File: config.mk
export PLATFORM = asap7
export DESIGN_NAME = nv_nvdla_pdp_grp_tracker
export DESIGN_NICKNAME = d
export VERILOG_FILES = /design/src/rtl/nv_nvdla_pdp_grp_pkg.sv /design/src/rtl/nv_nvdla_pdp_grp_tracker.sv
export SDC_FILE = /design/constraint.sdc
export NUM_CORES = 1
export LEC_CHECK = 0
export BUFFER_PORTS_ARGS = -buffer_cell BUFx2_ASAP7_75t_R
export CORE_MARGIN = 1
export CORE_UTILIZATION = 54
export CORNER = TC
export DETAILED_ROUTE_END_ITERATION = 8
export MAX_ROUTING_LAYER = M5
export PLACE_DENSITY = 0.89
export SYNTH_ARGS = -nofsm -noshare
export SYNTH_HDL_FRONTEND = slang
export SYNTH_SLANG_ARGS = --single-unit
File: constraint.sdc
# times in ps, capacitances in fF
create_clock -name nvdla_core_clk -period 600 [get_ports nvdla_core_clk]
set_clock_uncertainty 15 [all_clocks]
set_input_delay 120 -clock nvdla_core_clk [delete_from_list [all_inputs] [get_ports nvdla_core_clk]]
set_output_delay 120 -clock nvdla_core_clk [all_outputs]
set_load 2 [all_outputs]
File: src/rtl/nv_nvdla_pdp_grp_pkg.sv
`default_nettype none
// ============================================================================
// Module : nv_nvdla_pdp_grp_pkg
// Brief  : Shared encodings for the PDP ping-pong register-group tracker.
// Rev    : 1.0  initial release
// ============================================================================
package nv_nvdla_pdp_grp_pkg;

  localparam int PDP_GRP_STATUS_W = 2;

  localparam logic [PDP_GRP_STATUS_W-1:0] PDP_GRP_IDLE    = 2'd0;
  localparam logic [PDP_GRP_STATUS_W-1:0] PDP_GRP_RUNNING = 2'd1;
  localparam logic [PDP_GRP_STATUS_W-1:0] PDP_GRP_PENDING = 2'd2;

  localparam int PDP_GRP_STATE_W = 2;

  localparam logic [PDP_GRP_STATE_W-1:0] S_IDLE = 2'd0;
  localparam logic [PDP_GRP_STATE_W-1:0] S_GAP  = 2'd1;
  localparam logic [PDP_GRP_STATE_W-1:0] S_RUN  = 2'd2;

endpackage
`default_nettype wire

File: src/rtl/nv_nvdla_pdp_grp_tracker.sv
`default_nettype none
// ============================================================================
// Module : nv_nvdla_pdp_grp_tracker
// Brief  : Sequences the two PDP register groups onto the datapath and keeps
//          the consumer pointer and per-group status.
// Rev    : 1.0  initial release
// ============================================================================
module nv_nvdla_pdp_grp_tracker
  import nv_nvdla_pdp_grp_pkg::*;
#(
  parameter int LAUNCH_GAP = 2,
  parameter int GAP_W      = 4
) (
  input  logic                        nvdla_core_clk,
  input  logic                        nvdla_core_rst,
  input  logic                        producer,
  input  logic                        op_en_trigger,
  input  logic                        dp_done,
  output logic                        consumer,
  output logic [PDP_GRP_STATUS_W-1:0] status_0,
  output logic [PDP_GRP_STATUS_W-1:0] status_1,
  output logic                        dp_op_en,
  output logic                        dp_grp,
  output logic [1:0]                  done_intr,
  output logic                        op_en_err
);

  logic [PDP_GRP_STATE_W-1:0]  r_state;
  logic [PDP_GRP_STATE_W-1:0]  w_state_nxt;
  logic [GAP_W-1:0]            r_cnt;
  logic                        r_consumer;
  logic [PDP_GRP_STATUS_W-1:0] r_status [2];
  logic [PDP_GRP_STATUS_W-1:0] w_status_post_done [2];
  logic [1:0]                  r_done_intr;
  logic                        r_op_en_err;
  logic                        w_cons_pending;
  logic                        w_gap_load;
  logic                        w_launch;
  logic                        w_done;
  logic                        w_dp_op_en;
  logic                        w_trig_ok;

  assign w_cons_pending = (r_status[r_consumer] == PDP_GRP_PENDING);

  always_ff @(posedge nvdla_core_clk) begin
    if (nvdla_core_rst) begin
      r_state <= S_IDLE;
    end else begin
      r_state <= w_state_nxt;
    end
  end

  always_comb begin
    w_state_nxt = r_state;
    case (r_state)
      S_IDLE:  if (w_cons_pending) w_state_nxt = S_GAP;
      S_GAP:   if (r_cnt == '0)    w_state_nxt = S_RUN;
      S_RUN:   if (dp_done)        w_state_nxt = S_IDLE;
      default: w_state_nxt = S_IDLE;
    endcase
  end

  always_comb begin
    w_gap_load = 1'b0;
    w_launch   = 1'b0;
    w_done     = 1'b0;
    w_dp_op_en = 1'b0;
    case (r_state)
      S_IDLE:  w_gap_load = w_cons_pending;
      S_GAP:   w_launch   = (r_cnt == '0);
      S_RUN: begin
        w_dp_op_en = 1'b1;
        w_done     = dp_done;
      end
      default: ;
    endcase
  end

  always_ff @(posedge nvdla_core_clk) begin
    if (nvdla_core_rst) begin
      r_cnt <= '0;
    end else if (w_gap_load) begin
      r_cnt <= GAP_W'(LAUNCH_GAP);
    end else if ((r_state == S_GAP) && (r_cnt != '0)) begin
      r_cnt <= r_cnt - 1'b1;
    end
  end

  // A completing layer frees its group before the trigger is judged, so a
  // trigger aimed at the group that just finished is accepted.
  always_comb begin
    for (int g = 0; g < 2; g++) begin
      w_status_post_done[g] = (w_done && (r_consumer == 1'(g))) ? PDP_GRP_IDLE : r_status[g];
    end
  end

  assign w_trig_ok = op_en_trigger && (w_status_post_done[producer] == PDP_GRP_IDLE);

  always_ff @(posedge nvdla_core_clk) begin
    if (nvdla_core_rst) begin
      r_status[0] <= PDP_GRP_IDLE;
      r_status[1] <= PDP_GRP_IDLE;
      r_consumer  <= 1'b0;
      r_done_intr <= 2'b00;
      r_op_en_err <= 1'b0;
    end else begin
      for (int g = 0; g < 2; g++) begin
        if (w_trig_ok && (producer == 1'(g))) begin
          r_status[g] <= PDP_GRP_PENDING;
        end else if (w_launch && (r_consumer == 1'(g))) begin
          r_status[g] <= PDP_GRP_RUNNING;
        end else begin
          r_status[g] <= w_status_post_done[g];
        end
      end
      if (w_done) begin
        r_consumer <= ~r_consumer;
      end
      r_done_intr <= {w_done & r_consumer, w_done & ~r_consumer};
      r_op_en_err <= op_en_trigger & ~w_trig_ok;
    end
  end

  assign consumer  = r_consumer;
  assign dp_grp    = r_consumer;
  assign status_0  = r_status[0];
  assign status_1  = r_status[1];
  assign dp_op_en  = w_dp_op_en;
  assign done_intr = r_done_intr;
  assign op_en_err = r_op_en_err;

endmodule
`default_nettype wire

==> results of run 1 <==
## cell usage after synthesis
cell type	n	area, µm²
INVx1	15	0.656
INVx2	2	0.117
OR4x1	2	0.204
BUFx2	1	0.0729
OA21x2	2	0.204
AND3x2	2	0.204
NOR2x1	1	0.0875
AND4x2	1	0.117
OA211x2	2	0.233
OR3x1	4	0.350
BUFx6f	1	0.146
AND2x4	1	0.146
DFFHQNx1	15	4.37
AOI21x1	7	0.816
NAND2x1	6	0.525
AND2x2	6	0.525
AO21x1	7	0.612
AND4x1	5	0.510
OR5x1	1	0.117
AND3x1	4	0.350
AO32x1	2	0.233
BUFx3	1	0.0875
## power breakdown
part / total [mW] / switching, mW / internal [mW]
combinational: 0.00975 / 0.00525 / 0.00449
sequential: 0.0325 / 0.00148 / 0.0311
clock: 0.0216 / 0.00952 / 0.0121
## sequential cells by signal, indices dropped and copies added (netlist names), named ones only
name,count
r_status,4
consumer,1
done_intr,2
r_state,2
op_en_err,1
r_cnt,4
## worst max path at each step
stage	endpoint	cells after the start
floorplan	r_status[1][1]	4
global placement	dp_op_en	3
detailed placement	dp_op_en	3
CTS	dp_op_en	3
global route	dp_op_en	3
finish	dp_op_en	3
## worst max-delay path, cell delays in order (launching register included)
cell,delay [ps]
DFFHQNx1,79
INVx1,32
AND2x4,28
BUFx2,21
## layout make-up
type	instances	area (µm²)
Timing Repair Buffer	14	1.02
Multi-Input combinational cell	53	5.23
Fill cell	106	6.14
Inverter	17	0.773
Clock buffer	4	0.423
Sequential cell	15	4.37
Tap cell	32	0.933
## routing by layer
metal  vias up  track usage (%)
M7           -                -
M6           0                -
M5           0             2.48
M4          11             1.92
M3          38             12.1
M2         411             12.6
M1         328                -
## kinds of logic after synthesis
group	Yosys count
DFF	15
and+or+nand+nor	33
buffers and inverters	20
AOI/OAI and AO/OA	20
## stage by stage
stage	worst slack (ps)	util (%)	cells	area, µm²	hold slack (ps)
6_report	260	67.5	135	12.8	59.2
5_1_grt	254	67.5	135	12.8	63.4
4_1_cts	262	67.5	135	12.8	59.4
3_5_place_dp	315	65.3	131	12.3	59.8
3_3_place_gp	317	65.3	131	12.3	57.1
2_1_floorplan	347	-	88	10.7	52.7
==> impl_metrics.toml, run 1 <==
[status]
status = "complete, no violations"

[placed_design]
port_buffers = 14
hpwl_um = 152
place_congestion = 0.545

[pwr]
total_power_mw = 0.0639
p_leak_nw = 11.6
powerDensity_nw_per_um2 = 5010
ir_worst_vdd_v = 0.00149

[drt]
wl_m4_um = 10
drt-initial-drc-count = 14
dr_wl_m3_um = 93
top_layer = "M5"
drt_wl_total_um = 185
wl_m2_um = 74
drcViolationCount = 0
drtPass1Iterations = 3
antenna_left = 0
wl_per_cell_um = 1.37
vias = 788
via_per_inst = 5.84

[grt]
grt_util_all_layers_pct = 7.80
grt_pass1_vias = 775
grt_first_pass_wirelength_um = 321
grt_start_max_net_pins = 10
grt_overflow_total = 0

[cts]
cts_tree = "built"
postCtsSetupBuffers = 0
cts.path.max_buffers = 2
ctsHoldBuffers = 0
ctsResizeCount = 0
cts_buffers = 3
insertion_delay_ps = 43
clockRootBuffer = "BUFx2"
cts_sinks = 15
clk_pin_slew_ps = 27
htreeDepth = 1

[floorplanning]
placementRows = 16
die_w_um = 6.45
coreArea_um2 = 18.9
io_pins = 15
die_y_um = 6.45
die_area_um2 = 41.6
start_util_pct = 56.6

[critical_path]
r2r-end = "r_status[1][1]"
worst-path-max-fanout = 8
critical_path_class = "reg -> out"
r2r.worst_path.cells = 4
crit_required_ps = 465
arrival_ps = 205
end_kind = "output pin"
start_kind = "register"
rr_startpoint = "r_state[0]"
cp-startpoint = "r_state[1]"
r2r_setup_slack_ps = 369

[timing]
finalSetupTns_ps = 0
period_share_pct = 56.6
timing_hold_violations_final = 0
grt_setup_unrepaired = "no"
setup_viol = 0
worst_slew_pin_slew_ps = 64.4
slew_viol_final = 0
fin_crit_ps = 340
max_slew_margin_pct = 79.9
max_freq_mhz = 2940

[worst_hold_path]
min_path_cells = 2
hold_path_class = "reg -> reg"
hold_start = "r_status[0][1]"
hold_end = "r_status[0][1]"

[logic_synthesis]
synth_area_um2 = 10.7
synth_compound_area_share_pct = 19.6
ys_ff_latch = 15
synth.net_count = 93
synth_fa_ha_area_share_pct = 0
syn_area_per_cell_um2 = 0.121
yosys_warnings = 1
syn_inst = 88
ys_seq_area_share_pct = 40.9
synth_comb_area_leader = "simple AND/OR/NAND/NOR gates"
synthXorXnorAreaFrac_pct = 0
ys_types = 22
synth-simple-area-share_pct = 29.3

[final_layout]
antenna_cells = 0
layout.nets = 109
area_growth_pct = 19.4
most-common-layout-cells = "BUFx2 (17), INVx1 (15), DFFHQNx1 (15)"
drive_gt1_share_pct = 33.0
layout_commonest_cell = "BUFx2"

[run]
cap_violations = 0
(Power assumes the default switching activity.)
==> run 2, diff against run 1 <==
==> constraint.sdc (replaced) <==
# times in ps, capacitances in fF
create_clock -name nvdla_core_clk -period 315 [get_ports nvdla_core_clk]
set_clock_uncertainty 15 [all_clocks]
set_input_delay 63 -clock nvdla_core_clk [delete_from_list [all_inputs] [get_ports nvdla_core_clk]]
set_output_delay 63 -clock nvdla_core_clk [all_outputs]
set_load 2 [all_outputs]
==> impl_metrics.toml, run 2 (synthesis results as in run 1) <==
[status]
status = "complete, no violations"

[floorplanning]
io_pins = 15
coreArea_um2 = 18.9
die_y_um = 6.45
placementRows = 16
die_area_um2 = 41.6
die_w_um = 6.45
start_util_pct = 56.6

[final_layout]
area_growth_pct = 19.4
layout.nets = 109
top_regs = "r_cnt x4, r_status x4"
antenna_cells = 0
design_area_um2 = 12.8
most-common-layout-cells = "BUFx2 (17), INVx1 (15), DFFHQNx1 (15)"
final_cells = 135
drive_gt1_share_pct = 33.0
layout_commonest_cell = "BUFx2"

[worst_hold_path]
hold_path_class = "in -> reg"

[grt]
grt_first_pass_wirelength_um = 306
grt_util_all_layers_pct = 7.51
grt_start_max_net_pins = 10
grt_overflow_total = 0
grt_pass1_vias = 774

[drt]
drt_wl_total_um = 181
antenna_left = 0
via_per_inst = 5.83
drtPass1Iterations = 2
drt-initial-drc-count = 14
vias = 787
drcViolationCount = 0
wl_per_cell_um = 1.34

[critical_path]
slowest_stage = "DFFHQNx1"
crit_buf_inv = 2
worst-path-max-fanout = 8
slowest_delay_ps = 79
r2r_setup_slack_ps = 78
arrival_ps = 206
start_kind = "register"
end_kind = "output pin"
critical_path_class = "reg -> out"
crit_required_ps = 237
worstPathCellList = "INVx1, AND2x4, BUFx2"
crit_family = "flip-flops"

[placed_design]
dpl_cell_area_um2 = 12.3
port_buffers = 14
place_congestion = 0.518
dp_cells = 131
hpwl_um = 142
post-place-ws_ps = 83.5

[pwr]
powerDensity_nw_per_um2 = 9580
p_leak_nw = 11.6
total_power_mw = 0.122
ir_worst_vdd_v = 0.00255

[timing]
worst_slew_pin_slew_ps = 65.3
slew_viol_final = 0
max_slew_margin_pct = 79.6
fin_crit_ps = 284
max_freq_mhz = 3520
timing_hold_violations_final = 0
grt_setup_unrepaired = "no"
worst_slack_ps = 30.7
period_share_pct = 90.2
setup_viol = 0
finalSetupTns_ps = 0

[cts]
clk_pin_slew_ps = 28
ctsResizeCount = 0
postCtsSetupBuffers = 0
htreeDepth = 1
cts_sinks = 15
cts_buffers = 3
ctsHoldBuffers = 0
cts.path.max_buffers = 2
cts_tree = "built"
clockRootBuffer = "BUFx2"
insertion_delay_ps = 44

[run]
cap_violations = 0
==> run 2: worst paths after layout <==
kind	from	end	depth (start not counted)
setup reg to reg	r_state[0]	r_status[1][1]	4
hold reg to reg	r_status[0][1]	r_status[0][1]	2
hold / removal	op_en_trigger	op_en_err	2
setup / recovery	r_state[1]	dp_op_en	3
==> run 2: area by class of cell <==
class / count / area [µm²]
multi-input cells: 53 / 5.23
clock buffers: 4 / 0.423
flip-flops and latches: 15 / 4.37
well taps: 32 / 0.933
fillers: 98 / 6.14
repair buffers: 14 / 1.02
inverters: 17 / 0.773
==> run 2: worst register-to-register path, stage by stage (launching register included) <==
cell,delay (ps)
DFFHQNx1,81
INVx2,27
OR4x1,52
AO21x1,34
AOI21x1,15
==> run 2: per-layer routing <==
metal	vias to the layer above	global-route usage (%)	wire (µm)	part of all wire, %
M6	0	-	0	0
M1	328	-	-	-
M4	12	1.52	14	7.7
M5	0	3.21	8	4.4
M7	-	-	0	0
M3	42	11.5	85	47
M2	405	11.9	73	40
==> run 2: report_power, final <==
group | switching (mW) | leakage, nW | internal [mW]
clock | 0.0187 | 0.512 | 0.0231
combinational | 0.00989 | 7.81 | 0.00855
sequential | 0.00280 | 3.31 | 0.0592
total | 0.0314 | 11.6 | 0.0908
==> run 2: per-stage QoR <==
step	util [%]	hold WS [ps]
3_5_place_dp	65.3	57.8
4_1_cts	67.5	19.6
3_3_place_gp	65.3	57.5
2_1_floorplan	-	50.1
5_1_grt	67.5	18.1
6_report	67.5	19.9
==> run 3, diff against run 2 <==
--- a/constraint.sdc
+++ b/constraint.sdc
@@ -3,4 +3,4 @@
 set_clock_uncertainty 15 [all_clocks]
 set_input_delay 63 -clock nvdla_core_clk [delete_from_list [all_inputs] [get_ports nvdla_core_clk]]
 set_output_delay 63 -clock nvdla_core_clk [all_outputs]
-set_load 2 [all_outputs]
+set_load 0.5 [all_outputs]
==> impl_metrics.toml, run 3 (synthesis results as in run 1) <==
[status]
status = "complete, no violations"

[timing]
setup_viol = 0
max_freq_mhz = 3590
worst_slew_pin_slew_ps = 62.0
slew_viol_final = 0
max_slew_margin_pct = 80.6
fin_crit_ps = 279
period_share_pct = 88.5
worst_slack_ps = 36.1
timing_hold_violations_final = 0
finalSetupTns_ps = 0
grt_setup_unrepaired = "no"

[grt]
grt_start_max_net_pins = 9
grt_util_all_layers_pct = 7.76
grt_pass1_vias = 777
grt_first_pass_wirelength_um = 321
grt_overflow_total = 0

[cts]
clk_pin_slew_ps = 27
postCtsSetupBuffers = 0
clockRootBuffer = "BUFx2"
ctsResizeCount = 0
htreeDepth = 1
ctsHoldBuffers = 0
cts_tree = "built"
cts_buffers = 3
insertion_delay_ps = 43
cts_sinks = 15
cts.path.max_buffers = 2

[placed_design]
port_buffers = 14
hpwl_um = 145
place_congestion = 0.532
post-place-ws_ps = 83.3

[critical_path]
crit_required_ps = 237
r2r_setup_slack_ps = 83
r2r.worst_path.cells = 4
worst-path-max-fanout = 8
r2r-end = "r_status[1][0]"
arrival_ps = 201
rr_startpoint = "r_cnt[1]"
start_kind = "register"
end_kind = "output pin"
critical_path_class = "reg -> out"

[final_layout]
multiInputGateArea_um2 = 5.23
layout.nets = 109
antenna_cells = 0
layout_commonest_cell = "BUFx2"
area_growth_pct = 18.1
top_regs = "r_cnt x4, r_status x4"
most-common-layout-cells = "BUFx2 (18), INVx1 (15), DFFHQNx1 (15)"
regArea_um2 = 4.37
fill_cells = 99
drive_gt1_share_pct = 33.0

[pwr]
p_leak_nw = 11.4
powerDensity_nw_per_um2 = 8720
ir_worst_vdd_v = 0.00285

[worst_hold_path]
hold_end = "op_en_err"
hold_path_class = "in -> reg"
hold_start = "op_en_trigger"
min_path_cells = 2

[drt]
drt_wl_total_um = 178
drtPass1Iterations = 3
wl_per_cell_um = 1.32
drcViolationCount = 0
drt-initial-drc-count = 13
antenna_left = 0
vias = 783
via_per_inst = 5.80

[floorplanning]
io_pins = 15
die_y_um = 6.45
start_util_pct = 56.6
coreArea_um2 = 18.9
placementRows = 16
die_area_um2 = 41.6
die_w_um = 6.45

[run]
cap_violations = 0
==> run 3: area by class of cell <==
class / instances / area share (%)
inverters: 17 / 6.12
clock buffers: 4 / 2.31
multi-input cells: 53 / 41.5
well taps: 32 / 7.39
repair buffers: 14 / 8.08
flip-flops and latches: 15 / 34.6
==> run 3: how the worst max path moves through the flow <==
stage                           from        endpoint  slack, ps  depth (start not counted)
after floorplan             r_cnt[1]  r_status[0][0]         94                          4
after CTS                 r_state[1]        dp_op_en         37                          3
after global placement      r_cnt[1]  r_status[0][0]         86                          4
after global routing      r_state[1]        dp_op_en         29                          3
final                     r_state[1]        dp_op_en         36                          3
after detailed placement    r_cnt[1]  r_status[1][0]         83                          4
==> run 3: stage by stage <==
| step | cells | instance area [µm²] | hold slack (ps) | util, % | total power [mW] |
|---|---|---|---|---|---|
| floorplan | 88 | 10.7 | 50.1 | - | 0.0785 |
| finish | 135 | 12.6 | 21.7 | 66.8 | 0.110 |
| CTS | 135 | 12.6 | 21.6 | 66.8 | 0.110 |
| global placement | 131 | 12.3 | 57.1 | 65.3 | 0.0818 |
| global route | 135 | 12.6 | 20.9 | 66.8 | 0.113 |
| detailed placement | 131 | 12.3 | 58.1 | 65.3 | 0.0821 |
==> run 3: critical path, cell delays in order, from the launching register on <==
cell,delay (ps)
DFFHQNx1,79
INVx1,32
AND2x4,28
BUFx2,18
==> run 3: metal layers <==
metal  GRT usage [%]  vias to the layer above  wire length [µm]
M7                 -                        -                 0
M6                 -                        0                 0
M5              2.48                        0                 6
M4              1.72                       11                13
M3              11.2                       41                85
M2              13.8                      403                72
M1                 -                      328                 -
==> run 3: report_power, final <==
part / leakage [nW] / switching [mW] / internal [mW]
combinational: 7.81 / 0.00918 / 0.00852
clock: 0.273 / 0.0175 / 0.0129
sequential: 3.31 / 0.00278 / 0.0592
